--- config.mk ---
export PLATFORM = ihp-sg13g2
export DESIGN_NAME = ms_burst_master_flat
export DESIGN_NICKNAME = d
export VERILOG_FILES = /design/src/rtl/ms_burst_master_pkg.sv /design/src/rtl/ms_burst_master_if.sv /design/src/rtl/ms_burst_master_pattern_gen.sv /design/src/rtl/ms_burst_master.sv /design/src/flat_wrapper.sv
export SDC_FILE = /design/constraint.sdc
export NUM_CORES = 1
export LEC_CHECK = 0
export ABC_AREA = 0
export BUFFER_PORTS_ARGS = -buffer_cell sg13g2_buf_4
export CELL_PAD_IN_SITES_DETAIL_PLACEMENT = 1
export CELL_PAD_IN_SITES_GLOBAL_PLACEMENT = 1
export CORE_UTILIZATION = 47
export CTS_BUF_LIST = sg13g2_buf_4
export DETAILED_ROUTE_END_ITERATION = 8
export GPL_ROUTABILITY_DRIVEN = 0
export GPL_TIMING_DRIVEN = 0
export MAX_ROUTING_LAYER = Metal4
export PLACE_DENSITY_LB_ADDON = 0.1
export RECOVER_POWER = 25
export SETUP_SLACK_MARGIN = 0.5
export SLEW_MARGIN = 20
export SYNTH_ARGS = -nofsm -noshare
export SYNTH_HDL_FRONTEND = slang
export SYNTH_SLANG_ARGS = --single-unit
--- constraint.sdc ---
create_clock -name clk -period 2 [get_ports clk]
set_input_delay 0.1 -clock clk [delete_from_list [all_inputs] [get_ports clk]]
set_output_delay 0.1 -clock clk [all_outputs]
set_load 0.01 [all_outputs]
--- src/rtl/ms_burst_master_pkg.sv ---
// Shared types and default sizes for the burst master.
package ms_burst_pkg;
   localparam int AW_D    = 8;
   localparam int DW_D    = 16;
   localparam int LW_D    = 8;
   localparam int SCALE_D = 4;

   typedef enum logic [1:0] {IDLE, RUN, FINISH} state_t;
   typedef enum logic [1:0] {PAT_SCALE, PAT_SEQ, PAT_INV, PAT_RSVD} mode_t;
endpackage

--- src/rtl/ms_burst_master_if.sv ---
// Config, beat handshake and status bundle between controller, master and slave.
// MS_BURST_STALL_TIMEOUT_EN adds the timeout status bit.
interface ms_burst_master_if
   import ms_burst_pkg::*;
#(
   parameter int AW = AW_D,
   parameter int DW = DW_D,
   parameter int LW = LW_D
);
   logic          start;
   logic [AW-1:0] cfg_base;
   logic [AW-1:0] cfg_stride;
   logic [LW-1:0] cfg_len;
   mode_t         cfg_mode;
   logic [DW-1:0] cfg_seed;
   logic          valid;
   logic          sready;
   logic [AW-1:0] addr;
   logic [DW-1:0] data;
   logic          busy;
   logic          done;
`ifdef MS_BURST_STALL_TIMEOUT_EN
   logic          timeout;

   modport master (input start, cfg_base, cfg_stride, cfg_len, cfg_mode, cfg_seed, sready,
                   output valid, addr, data, busy, done, timeout);
   modport slave  (output start, cfg_base, cfg_stride, cfg_len, cfg_mode, cfg_seed, sready,
                   input valid, addr, data, busy, done, timeout);
`else
   modport master (input start, cfg_base, cfg_stride, cfg_len, cfg_mode, cfg_seed, sready,
                   output valid, addr, data, busy, done);
   modport slave  (output start, cfg_base, cfg_stride, cfg_len, cfg_mode, cfg_seed, sready,
                   input valid, addr, data, busy, done);
`endif
endinterface

--- src/rtl/ms_burst_master_pattern_gen.sv ---
// Combinational beat-data generator; all results truncated to DW.
module ms_pattern_gen
   import ms_burst_pkg::*;
#(
   parameter int AW    = AW_D,
   parameter int DW    = DW_D,
   parameter int LW    = LW_D,
   parameter int SCALE = SCALE_D
) (
   input  mode_t         i_mode,
   input  logic [AW-1:0] i_addr,
   input  logic [DW-1:0] i_seed,
   input  logic [LW-1:0] i_beat,
   output logic [DW-1:0] o_data
);
   logic [DW-1:0] w_addr_ext;
   assign w_addr_ext = DW'(i_addr);

   always_comb begin
      o_data = w_addr_ext * DW'(SCALE);
      case (i_mode)
         PAT_SEQ: o_data = i_seed + DW'(i_beat);
         PAT_INV: o_data = ~w_addr_ext;
         default: o_data = w_addr_ext * DW'(SCALE);
      endcase
   end
endmodule

--- src/rtl/ms_burst_master.sv ---
// Programmable address/data burst master over a valid/ready handshake.
// Optional stall abort: MS_BURST_STALL_TIMEOUT_EN.
module ms_burst_master
   import ms_burst_pkg::*;
#(
   parameter int AW    = AW_D,
   parameter int DW    = DW_D,
   parameter int LW    = LW_D,
   parameter int SCALE = SCALE_D
`ifdef MS_BURST_STALL_TIMEOUT_EN
  ,parameter int TO_CYC = 16
`endif
) (
   input logic               clk,
   input logic               rstn,
   ms_burst_master_if.master bus
);
   state_t        r_state;
   logic [AW-1:0] r_stride, r_addr;
   logic [LW-1:0] r_len, r_beat;
   mode_t         r_mode;
   logic [DW-1:0] r_seed, r_data;
   logic          r_valid, r_busy, r_done;
`ifdef MS_BURST_STALL_TIMEOUT_EN
   localparam int SW = $clog2(TO_CYC + 1);
   logic [SW-1:0] r_stall;
   logic          r_timeout;
   assign bus.timeout = r_timeout;
`endif

   logic          w_xfer, w_last;
   logic [AW-1:0] w_nxt_addr;
   logic [LW-1:0] w_nxt_beat;
   mode_t         w_pat_mode;
   logic [AW-1:0] w_pat_addr;
   logic [DW-1:0] w_pat_seed, w_pat_data;
   logic [LW-1:0] w_pat_beat;

   assign w_xfer     = r_valid && bus.sready;
   assign w_last     = (r_beat == r_len - LW'(1));
   assign w_nxt_addr = r_addr + r_stride;
   assign w_nxt_beat = r_beat + LW'(1);

   // In IDLE the generator sees the live config (beat 0); afterwards the next beat.
   always_comb begin
      w_pat_mode = r_mode;
      w_pat_addr = w_nxt_addr;
      w_pat_seed = r_seed;
      w_pat_beat = w_nxt_beat;
      if (r_state == IDLE) begin
         w_pat_mode = bus.cfg_mode;
         w_pat_addr = bus.cfg_base;
         w_pat_seed = bus.cfg_seed;
         w_pat_beat = '0;
      end
   end

   ms_pattern_gen #(.AW(AW), .DW(DW), .LW(LW), .SCALE(SCALE)) u_pat (
      .i_mode (w_pat_mode),
      .i_addr (w_pat_addr),
      .i_seed (w_pat_seed),
      .i_beat (w_pat_beat),
      .o_data (w_pat_data)
   );

   always_ff @(posedge clk or negedge rstn) begin
      if (!rstn) begin
         r_state  <= IDLE;
         r_stride <= '0;
         r_addr   <= '0;
         r_len    <= '0;
         r_beat   <= '0;
         r_mode   <= PAT_SCALE;
         r_seed   <= '0;
         r_data   <= '0;
         r_valid  <= 1'b0;
         r_busy   <= 1'b0;
         r_done   <= 1'b0;
`ifdef MS_BURST_STALL_TIMEOUT_EN
         r_stall   <= '0;
         r_timeout <= 1'b0;
`endif
      end else begin
         case (r_state)
            IDLE: begin
               r_done <= 1'b0;
               if (bus.start) begin
                  r_stride <= bus.cfg_stride;
                  r_len    <= bus.cfg_len;
                  r_mode   <= bus.cfg_mode;
                  r_seed   <= bus.cfg_seed;
                  r_beat   <= '0;
`ifdef MS_BURST_STALL_TIMEOUT_EN
                  r_stall  <= '0;
`endif
                  if (bus.cfg_len != '0) begin
                     r_state <= RUN;
                     r_valid <= 1'b1;
                     r_busy  <= 1'b1;
                     r_addr  <= bus.cfg_base;
                     r_data  <= w_pat_data;
                  end else begin
                     r_state <= FINISH;
                     r_done  <= 1'b1;
                  end
               end
            end
            RUN: begin
               if (w_xfer) begin
`ifdef MS_BURST_STALL_TIMEOUT_EN
                  r_stall <= '0;
`endif
                  if (w_last) begin
                     r_state <= FINISH;
                     r_valid <= 1'b0;
                     r_busy  <= 1'b0;
                     r_done  <= 1'b1;
                  end else begin
                     r_addr <= w_nxt_addr;
                     r_data <= w_pat_data;
                     r_beat <= w_nxt_beat;
                  end
               end
`ifdef MS_BURST_STALL_TIMEOUT_EN
               // valid is always high in RUN, so no transfer means a stall cycle
               else if (r_stall == SW'(TO_CYC - 1)) begin
                  r_state   <= FINISH;
                  r_valid   <= 1'b0;
                  r_busy    <= 1'b0;
                  r_done    <= 1'b1;
                  r_timeout <= 1'b1;
               end else begin
                  r_stall <= r_stall + SW'(1);
               end
`endif
            end
            FINISH: begin
               r_done  <= 1'b0;
`ifdef MS_BURST_STALL_TIMEOUT_EN
               r_timeout <= 1'b0;
`endif
               r_state <= IDLE;
            end
            default: r_state <= IDLE;
         endcase
      end
   end

   assign bus.valid = r_valid;
   assign bus.addr  = r_addr;
   assign bus.data  = r_data;
   assign bus.busy  = r_busy;
   assign bus.done  = r_done;
endmodule

--- src/flat_wrapper.sv ---
// flat-port wrapper written by rule: the top's interface ports become plain ports
module ms_burst_master_flat import ms_burst_pkg::*;
#(
   parameter int AW    = AW_D,
   parameter int DW    = DW_D,
   parameter int LW    = LW_D,
   parameter int SCALE = SCALE_D

)
  (clk, rstn, bus_start, bus_cfg_base, bus_cfg_stride, bus_cfg_len, bus_cfg_mode, bus_cfg_seed, bus_sready, bus_valid, bus_addr, bus_data, bus_busy, bus_done);
  ms_burst_master_if #(.AW(AW), .DW(DW), .LW(LW)) bus_i ();
  input logic clk;
  input logic rstn;
  input wire logic [$bits(bus_i.start)-1:0] bus_start;
  input wire logic [$bits(bus_i.cfg_base)-1:0] bus_cfg_base;
  input wire logic [$bits(bus_i.cfg_stride)-1:0] bus_cfg_stride;
  input wire logic [$bits(bus_i.cfg_len)-1:0] bus_cfg_len;
  input wire logic [$bits(bus_i.cfg_mode)-1:0] bus_cfg_mode;
  input wire logic [$bits(bus_i.cfg_seed)-1:0] bus_cfg_seed;
  input wire logic [$bits(bus_i.sready)-1:0] bus_sready;
  output wire logic [$bits(bus_i.valid)-1:0] bus_valid;
  output wire logic [$bits(bus_i.addr)-1:0] bus_addr;
  output wire logic [$bits(bus_i.data)-1:0] bus_data;
  output wire logic [$bits(bus_i.busy)-1:0] bus_busy;
  output wire logic [$bits(bus_i.done)-1:0] bus_done;
  assign bus_i.start = bus_start;
  assign bus_i.cfg_base = bus_cfg_base;
  assign bus_i.cfg_stride = bus_cfg_stride;
  assign bus_i.cfg_len = bus_cfg_len;
  assign bus_i.cfg_mode = bus_cfg_mode;
  assign bus_i.cfg_seed = bus_cfg_seed;
  assign bus_i.sready = bus_sready;
  assign bus_valid = bus_i.valid;
  assign bus_addr = bus_i.addr;
  assign bus_data = bus_i.data;
  assign bus_busy = bus_i.busy;
  assign bus_done = bus_i.done;
  ms_burst_master #(.AW(AW), .DW(DW), .LW(LW), .SCALE(SCALE)) u_core (.clk(clk), .rstn(rstn), .bus(bus_i));
endmodule
==> results of run 1 <==
[state kept, by name (all words and copies together), names as in the netlist]
register / flops
u_core.r_seed: 16
u_core.bus.done: 1
u_core.bus.data: 16
u_core.r_mode: 2
u_core.bus.valid: 1
u_core.r_len: 8
u_core.r_stride: 8
u_core.r_beat: 8
u_core.r_state: 2
u_core.bus.addr: 8
[layout make-up]
cell class | count | share of cell area [%]
buffer | 42 | 4.889
clock inverter | 10 | 0.4731
timing repair buffer | 187 | 22.85
inverter | 15 | 0.7254
sequential | 70 | 29.82
multi-input combinational | 409 | 39.09
clock buffer | 17 | 2.145
[cells by family after synthesis]
| logic type | count (synthesis) | share of synthesized area, % |
|---|---|---|
| buffers and inverters | 57 | 6.654 |
| XOR/XNOR | 39 | 6.762 |
| multiplexers | 41 | 8.887 |
| AO/OA/AOI/OAI | 145 | 17.12 |
| flip-flops | 70 | 40.97 |
| AND/OR/NAND/NOR | 184 | 19.62 |
[cells in the final DEF, fill, tap and decap left out, types with 10 or more instances in the layout]
master / instances
buf_2: 17
inv_1: 24
a22oi_1: 15
and2_1: 13
nand3_1: 14
buf_1: 75
nand2b_1: 13
nand2_1: 30
buf_4: 96
nor2_1: 44
xnor2_1: 26
dlygate4sd3_1: 33
mux2_1: 41
a21oi_2: 10
dfrbpq_1: 69
o21ai_1: 75
xor2_1: 13
a21oi_1: 30
buf_8: 15
buf_16: 10
[worst paths after layout]
| kind | end | startpoint | depth (start not counted) |
|---|---|---|---|
| worst min register to register | u_core.bus.data[0] | u_core.bus.data[0] | 2 |
| worst max register to register | u_core.bus.data[14] | u_core.r_beat[1] | 19 |
| max in group asynchronous | u_core.r_len[7] | rstn | 4 |
| worst min-delay path | u_core.r_mode[0] | bus_cfg_mode[0] | 2 |
| worst max-delay path | u_core.bus.data[14] | u_core.r_beat[1] | 19 |
| min in group asynchronous | u_core.r_seed[7] | rstn | 2 |
[metal layers]
metal / wire length [µm] / vias to the layer above / track usage (%)
Metal1: - / 2344 / -
Metal2: 12690 / 2299 / 29.23
Metal3: 10010 / 181 / 16.86
Metal4: 1330 / 0 / 0.5300
Metal5: 0 / - / -
[report_power, final]
group,switching [µW],internal (µW),total (µW)
combinational,281,314,595
clock,389,325,714
sequential,13.6,1930,1950
[per-stage QoR]
| stage | util (%) | setup WS (ps) | power (µW) |
|---|---|---|---|
| after floorplan | - | 286.4 | 2243 |
| after global placement | 55.11 | 22.95 | 2375 |
| after detailed placement | 56.93 | -822.1 | 2424 |
| after CTS | 64.95 | -122.0 | 3214 |
| after global routing | 67.33 | -232.5 | 3365 |
| final | 67.33 | -103.8 | 3255 |
[worst max-delay path: cells and delay by family (launching register included)]
| family | cells | cell delay (ps) |
|---|---|---|
| and+or+nand+nor | 6 | 510 |
| AOI/OAI and AO/OA | 3 | 370 |
| xor gates and xnor gates | 1 | 130 |
| buffers and inverters | 9 | 790 |
| DFF | 1 | 190 |
[what timing repair did]
action                                  4_1_cts  5_1_grt
hold buffers                                 23       10
setup buffers                                26       13
resized for setup                            62       22
pin swaps                                    23       24
endpoints found under the setup margin       60       60
endpoints found under the hold margin        23       10
==> results.md, run 1 <==
- Critical Path Most Common Cell: buf_8
- Filler Cell Count: 1084
- Worst Path Max Fanout: 8
- Slew Limit Fails: 0
- Slew @ Worst Pin: 334.4 ps
- CTS tree: built
- Synth area leaders: dfrbpq_1, mux2_1, o21ai_1
- First-pass GRT wire length: 35.82 mm
- DRT Pass-1 Iters: 5
- Htree depth: 4
- Share of layout cells above drive strength 1: 23.07%
- Most frequent cell after synthesis: o21ai_1
- DP HPWL: 17.05 mm
- Setup slack, reg-to-reg: -100 ps
- Die Width: 168.5 µm
- Wire per inst: 32.04 µm
- Area grow syn2layout: 37.43%
- Final ANT Viol Nets: 0
- Max clock buf depth: 2
- Critical Path RT: 2170 ps
- VDD IR max: 4.348 mV
- Multi-input logic area: 4498 µm²
- Congestion Overflow GR: 0
- Initial drt markers: 359
- CP cell instances: buf_8, buf_8, and3_1, buf_8, buf_4, buf_8, nand3_1, buf_4, buf_1, buf_1, nand2_1, a221oi_1, o21ai_1, nand2_2, or2_1, buf_8, nand2b_1, xnor2_1, o21ai_1
- Hold Path Class: input pin to flop
- Crit-path max cell delay: 190 ps
- Critical path class: flop to flop
- Final Setup Violations: 30
- Post-route cell area: 11510 µm²
- Failing checks: max-fanout violations, negative setup slack
- Fin worst setup slack: -103.8 ps
- Setup crit start kind: flop
- Initial cell density of the core: 48.99%
- Library cells used by synthesis: 34
- Sequential-to-total area share from yosys stat: 40.97%
- Chip Height: 168.5 µm
- Non-Filler Instances: 750
- Syn Area/Cell: 15.62 µm²
- WHS: 26.93 ps
- Vias: 4824
- FF+latch area: 3431 µm²
- # DRC: 0
- Gr usage total: 15.66%
- Top cell type's share of synthesized area: 40.97%
- Synth Register Bits: 70
- Clk Latency, worst-skew pair: 300 ps
- DP Area: 9729 µm²
- Crit path time final: 2104 ps
- Leak: 0.3651 µW
- Core ar.: 17090 µm²
- CP Capture Type: flop
- Worst-path clk slew: 50 ps
- IO Port Bufs: 72
- Area leader, netlist: dfrbpq_1
- Die ar.: 28380 µm²
- Yosys warning count: 1
- Number of buffers created by CTS: 17
- Well-Tap Cells: 0
- Top cells by count, synth: o21ai_1, dfrbpq_1, nor2_1
- RSZ-0062 raised after global routing: yes
- Worst Path Arrival: 2270 ps
- Syn_nets: 582
- Fin. Hold Viols: 0
- Clock skew: 8.616 ps
- Max-cap viol count: 0
- Antenna diodes: 0
- Top_reg_cell synth: dfrbpq_1
- Mapped Area: 8372 µm²
- Pin count of the biggest net entering global routing: 17
- Vias in the first global route: 4957
- CTS root buf: buf_4
- Rel. slew slack: 86.66%
- Max-fanout violation count: 1
- Number of vias per cell: 6.432
- TNS Setup: -1518 ps
- Routed WL: 24.03 mm
- Io pins: 73
- # rows: 34
- Pwr dens: 282.9 nW/µm²
- Fmax: 475.3 MHz
- Final Cycle Share: 105.2%
- Initial antenna violation count: 0
- CTS Sinks: 70
- Outcome: complete, but fails checks
- Cells after synthesis: 536
- Critical Path Slowest Stage Cell: dfrbpq_1
- Dpl cells: 651
- Layout Nets: 788
(Power assumes the default switching activity.)
==> run 2, diff against run 1 <==
--- a/config.mk
+++ b/config.mk
@@ -9,7 +9,7 @@
 export BUFFER_PORTS_ARGS = -buffer_cell sg13g2_buf_4
 export CELL_PAD_IN_SITES_DETAIL_PLACEMENT = 1
 export CELL_PAD_IN_SITES_GLOBAL_PLACEMENT = 1
-export CORE_UTILIZATION = 47
+export CORE_UTILIZATION = 43
 export CTS_BUF_LIST = sg13g2_buf_4
 export DETAILED_ROUTE_END_ITERATION = 8
 export GPL_ROUTABILITY_DRIVEN = 0
==> constraint.sdc (replaced) <==
create_clock -name clk -period 1.8 [get_ports clk]
set_input_delay 0.09 -clock clk [delete_from_list [all_inputs] [get_ports clk]]
set_output_delay 0.09 -clock clk [all_outputs]
set_load 0.01 [all_outputs]
==> run 2 against run 1 <==
Effect of this change:
- the flow still finishes with violations (max-fanout violations, negative setup slack)
- sequential power grew 11%
- highest routed layer unchanged
- die area grew 7.3%
- global-route usage shrank 0.78 points
- non-clock buffer count grew 14
- total power grew 11%
- critical path type unchanged
- count of clock-buffer cells in the layout is the same
==> results.md, run 2 (synthesis results as in run 1) <==
- R2R Path Start: u_core.r_len[1]
- Commonest cells after routing, fill and taps aside: buf_4, buf_1, o21ai_1
- Setup slack, reg-to-reg: -370 ps
- Worst Path Max Fanout: 8
- Worst hold start: bus_cfg_base[2]
- Pwr dens: 307.8 nW/µm²
- Congestion Overflow GR: 0
- Antenna diodes: 0
- DP Area: 9729 µm²
- Reg2Reg Depth: 19
- FF+latch area: 3436 µm²
- Core ar.: 18940 µm²
- CTS root buf: buf_4
- Die Width: 174.5 µm
- Chip Height: 174.5 µm
- Filler Cell Count: 1214
- Outcome: complete, but fails checks
- CP cell instances: buf_8, buf_16, buf_2, nor4_2, nand2b_1, o21ai_1, a22oi_1, or4_1, o21ai_1, buf_8, buf_16, or2_2, buf_8, buf_16, buf_16, buf_16, buf_4, o21ai_1, o21ai_1
- DP HPWL: 17.53 mm
- Leak: 0.4731 µW
- RSZ-0062 raised after global routing: yes
- IO Port Bufs: 72
- CTS Sinks: 70
- CTS tree: built
- Gr usage total: 14.88%
- Non-Filler Instances: 764
- Well-Tap Cells: 0
- Critical Path RT: 1970 ps
- Critical path class: flop to flop
- Initial cell density of the core: 44.20%
- Reg2reg end: u_core.bus.addr[5]
- Share of layout cells above drive strength 1: 24.61%
- Initial antenna violation count: 0
- Final ANT Viol Nets: 0
- TNS Setup: -9834 ps
- Cells on Worst Hold Path: 3
- Vias in the first global route: 5101
- Hold Path Sink: u_core.bus.addr[2]
- # rows: 36
- Io pins: 73
- Htree depth: 4
- Final Setup Violations: 34
- Routed WL: 24.63 mm
- Number of buffers created by CTS: 17
- Post-route cell area: 11760 µm²
- Critical Path Most Common Cell: buf_16
- DRT Pass-1 Iters: 4
- Vias: 4824
- Pin count of the biggest net entering global routing: 17
- Critical Path Slowest Stage Cell: or4_1
- Slew Limit Fails: 0
- Most common cell after layout, fill and taps aside: buf_4
- Fin worst setup slack: -367.2 ps
- Max clock buf depth: 2
- Post-place setup slack: -1049 ps
- Layout Nets: 802
- Worst-path clk slew: 50 ps
- Crit-path max cell delay: 250 ps
- Setup crit start kind: flop
- # DRC: 0
- Die ar.: 30460 µm²
- Max-cap viol count: 0
- Number of vias per cell: 6.314
- Crit path time final: 2167 ps
- Dpl cells: 651
- Fin. Hold Viols: 0
- Clock skew: 7.546 ps
- Clk Latency, worst-skew pair: 300 ps
- Multi-input logic area: 4500 µm²
- Rel. slew slack: 84.66%
- CP Capture Type: flop
- Wire per inst: 32.24 µm
- Worst Path Arrival: 2340 ps
- Max-fanout violation count: 1
- VDD IR max: 4.104 mV
- Failing checks: max-fanout violations, negative setup slack
- Fmax: 461.4 MHz
- Initial drt markers: 306
- Final Cycle Share: 120.4%
- Slew @ Worst Pin: 384.7 ps
- First-pass GRT wire length: 36.70 mm
- Area grow syn2layout: 40.44%
- Hold Path Class: input pin to flop
==> run 2: changes by cell type in the layout (fill, tap and decap cells not counted), moves of 2 or more <==
cell,delta
buf_8,+11
buf_1,+3
dfrbpq_1,-3
dfrbpq_2,+3
nand2_1,-3
nand2_2,+3
buf_2,+2
buf_4,-2
==> run 2: worst max-delay path, delay by kind of cell, from the launching register on <==
family                 cells  cell delay [ps]
AOI/OAI and AO/OA          5              450
and+or+nand+nor            4              600
DFF                        1              190
buffers and inverters     10              780
==> run 2: through the flow <==
stage	power (µW)	hold WS (ps)	util, %
after CTS	3552	0.9939	59.41
after floorplan	2493	187.0	-
final	3619	22.37	62.07
after detailed placement	2693	281.9	51.36
after global placement	2642	275.3	49.71
after global routing	3752	-5.080	62.07
==> run 2: report_power, final <==
group	internal (µW)	total, µW	switching (µW)
logic	370	672	302
clock network	361	782	421
registers	2150	2160	14.6
total	2880	3620	738
==> run 2: metal layers <==
metal | GRT usage (%) | up-vias | share of wire [%] | wire length [µm]
Metal2 | 26.88 | 2290 | 53 | 13020
Metal5 | - | - | 0 | 0
Metal3 | 16.58 | 153 | 43 | 10590
Metal4 | 0.6526 | 0 | 4.1 | 1020
Metal1 | - | 2381 | - | -
==> run 2: what timing repair did <==
| item | CTS | global route |
|---|---|---|
| setup endpoints to repair | 66 | 60 |
| hold buffers | 33 | 1 |
| gates resized for setup | 72 | 41 |
| setup buffers | 23 | 29 |
| pin swaps | 33 | 29 |
| hold endpoints to repair | 33 | 1 |
==> run 2: final cells by class <==
type / count / area share (%)
Buffer: 42 / 4.846
Clock buffer: 17 / 2.099
Sequential cell: 70 / 29.23
Timing Repair Buffer: 201 / 24.35
Inverter: 15 / 0.7407
Multi-Input combinational cell: 409 / 38.27
Clock inverter: 10 / 0.4630
==> run 2: worst max path at each step <==
stage / to / slack, ps / startpoint / cells past startpoint
floorplan: u_core.bus.data[15] / 90 / u_core.r_len[1] / 13
global placement: u_core.bus.data[11] / -160 / u_core.r_beat[2] / 13
detailed placement: u_core.bus.data[13] / -1050 / u_core.r_len[1] / 17
CTS: u_core.bus.data[13] / -350 / u_core.r_len[0] / 17
global route: u_core.r_beat[4] / -500 / u_core.r_len[1] / 19
finish: u_core.bus.addr[5] / -370 / u_core.r_len[1] / 19
==> run 3, diff against run 2 <==
--- a/config.mk
+++ b/config.mk
@@ -7,6 +7,7 @@
 export LEC_CHECK = 0
 export ABC_AREA = 0
 export BUFFER_PORTS_ARGS = -buffer_cell sg13g2_buf_4
+export CAP_MARGIN = 20
 export CELL_PAD_IN_SITES_DETAIL_PLACEMENT = 1
 export CELL_PAD_IN_SITES_GLOBAL_PLACEMENT = 1
 export CORE_UTILIZATION = 43
@@ -17,7 +18,7 @@
 export MAX_ROUTING_LAYER = Metal4
 export PLACE_DENSITY_LB_ADDON = 0.1
 export RECOVER_POWER = 25
-export SETUP_SLACK_MARGIN = 0.5
+export SETUP_SLACK_MARGIN = 0.15
 export SLEW_MARGIN = 20
 export SYNTH_ARGS = -nofsm -noshare
 export SYNTH_HDL_FRONTEND = slang
==> run 3 against run 2 <==
Effect of this change:
- the flow still finishes with violations (max-fanout violations, negative setup slack)
- combinational power rose by 10%
- via count fell by 0.50%
- critical path depth fell by 3
- sequential share of layout area fell by 0.27 points
- global-route usage fell by 0.73 points
- clock power fell by 0.5%
- routed wire length fell by 3.0%
- count of clock-buffer cells in the layout did not move
- largest power group unchanged
- highest routed layer unchanged
==> results.md, run 3 (synthesis results as in run 1) <==
- Number of vias per cell: 6.250
- VDD IR max: 4.117 mV
- Gr usage total: 14.15%
- Clock skew: 12.83 ps
- Crit-path max cell delay: 230 ps
- Htree depth: 4
- CP bufs+invs: 7
- TNS Setup: -5297 ps
- Vias in the first global route: 4966
- Chip Height: 174.5 µm
- Critical Path RT: 1960 ps
- Outcome: complete, but fails checks
- Share of layout cells above drive strength 1: 23.18%
- IO Port Bufs: 72
- Sequential fraction of design power: 58.7%
- Antenna diodes: 0
- Die Width: 174.5 µm
- Rel. slew slack: 89.50%
- Die ar.: 30460 µm²
- Commonest cells after routing, fill and taps aside: buf_4, buf_1, o21ai_1
- DP HPWL: 16.94 mm
- Failing checks: max-fanout violations, negative setup slack
- CTS root buf: buf_4
- Clk Latency, worst-skew pair: 310 ps
- Leak: 0.4635 µW
- CP Capture Type: flop
- Pin count of the biggest net entering global routing: 17
- Max-cap viol count: 0
- Fin worst setup slack: -241.1 ps
- Post-route cell area: 11850 µm²
- Critical Path Slowest Stage Cell: or4_1
- Pint: 2934 µW
- Initial cell density of the core: 44.20%
- NetSw: 746.6 µW
- Comb pwr share: 20.1%
- Slew Limit Fails: 0
- Clock power share: 21.1%
- Pwr dens: 310.7 nW/µm²
- # rows: 36
- Vias: 4800
- Routed WL: 23.90 mm
- Core ar.: 18940 µm²
- Max clock buf depth: 2
- DRT Pass-1 Iters: 5
- Area grow syn2layout: 41.50%
- Fin. Hold Viols: 0
- Non-Filler Instances: 768
- Final ANT Viol Nets: 0
- RSZ-0062 raised after global routing: yes
- Sw frac: 20.29%
- Layout Nets: 806
- Io pins: 73
- Final Cycle Share: 113.4%
- # DRC: 0
- Wire per inst: 31.13 µm
- Worst-path clk slew: 50 ps
- CP cell instances: buf_8, buf_16, or4_1, nor4_2, buf_1, nor4_2, a21oi_2, or4_1, o21ai_1, buf_8, buf_8, buf_16, buf_16, nor2_2, nand3_1, o21ai_1
- Hold Path Class: input pin to flop
- DP Area: 9729 µm²
- Crit path time final: 2041 ps
- Number of buffers created by CTS: 17
- CTS Sinks: 70
- Max-fanout violation count: 1
- Initial drt markers: 338
- Slew @ Worst Pin: 263.3 ps
- Worst Path Arrival: 2200 ps
- Setup crit start kind: flop
- Critical path class: flop to flop
- CP delay by family, top: simple AND/OR/NAND/NOR gates
- Final core utilization: 62.54%
- Worst Path Max Fanout: 7
- Fmax: 489.9 MHz
- Filler Cell Count: 1235
- Final Setup Violations: 31
- Well-Tap Cells: 0
- Congestion Overflow GR: 0
- Dpl cells: 651
- First-pass GRT wire length: 35.29 mm
- Initial antenna violation count: 0
- Most common cell after layout, fill and taps aside: buf_4
- CTS tree: built
[run 3: cell count changes in the layout (fill, tap and decap cells not counted), moves of 2 or more]
cell,previous run,this run
nand2_1,27,29
dfrbpq_1,66,69
buf_2,19,22
dlygate4sd2_1,0,3
dfrbpq_2,4,1
nand2_2,10,8
dlygate4sd3_1,34,37
buf_8,26,15
buf_16,9,15
buf_1,78,84
buf_4,94,88
[run 3: power groups by stage]
stage          combinational, µW  clock [µW]  sequential, µW
2_1_floorplan                304           0            2190
3_3_place_gp                 453           0            2190
3_5_place_dp                 500           0            2190
4_1_cts                      628         791            2160
5_1_grt                      797         862            2160
6_report                     741         778            2160
[run 3: worst register-to-register path, delay by kind of cell, from the launching register on]
family / cells / stage delay [ps]
buffers and inverters: 7 / 600
DFF: 1 / 190
AOI/OAI and AO/OA: 3 / 290
and+or+nand+nor: 6 / 830
[run 3: worst paths after layout]
| kind | start | end | slack, ps | depth (start not counted) |
|---|---|---|---|---|
| max in group asynchronous | rstn | u_core.r_beat[7] | 930 | 4 |
| worst min-delay path | bus_cfg_base[2] | u_core.bus.addr[2] | 40 | 3 |
| worst min register to register | u_core.bus.data[0] | u_core.bus.data[0] | 300 | 2 |
| worst max-delay path | u_core.r_len[1] | u_core.r_beat[6] | -240 | 16 |
| worst max register to register | u_core.r_len[1] | u_core.r_beat[6] | -240 | 16 |
| min in group asynchronous | rstn | u_core.r_mode[1] | 530 | 3 |
[run 3: metal layers]
metal	GRT usage, %	wire [µm]
Metal2	26.27	13060
Metal4	0.1780	735
Metal5	-	0
Metal3	15.57	10110
[run 3: what timing repair did]
item / CTS / global route
resized for setup: 58 / 43
gates cloned: 0 / 0
hold buffers: 33 / 4
pin swaps: 23 / 47
hold endpoints to repair: 33 / 4
setup buffers: 19 / 34
setup endpoints to repair: 57 / 53
[run 3: area by class of cell]
class                           instances  area [µm²]  share of cell area [%]
Timing Repair Buffer                  205        2928                   24.72
Multi-Input combinational cell        409        4509                   38.06
Inverter                               15       83.46                  0.7045
Buffer                                 42       593.3                   5.008
Clock inverter                         10       54.43                  0.4595
Clock buffer                           17       246.8                   2.083
Sequential cell                        70        3431                   28.96
[run 3: stage by stage]
step           power [µW]  hold WS [ps]  setup slack (ps)
2_1_floorplan        2492         187.0             86.44
3_3_place_gp         2640         276.3            -176.8
3_5_place_dp         2687         281.8            -697.7
4_1_cts              3579        0.3137            -225.4
5_1_grt              3820         7.108            -356.9
6_report             3681         35.71            -241.1
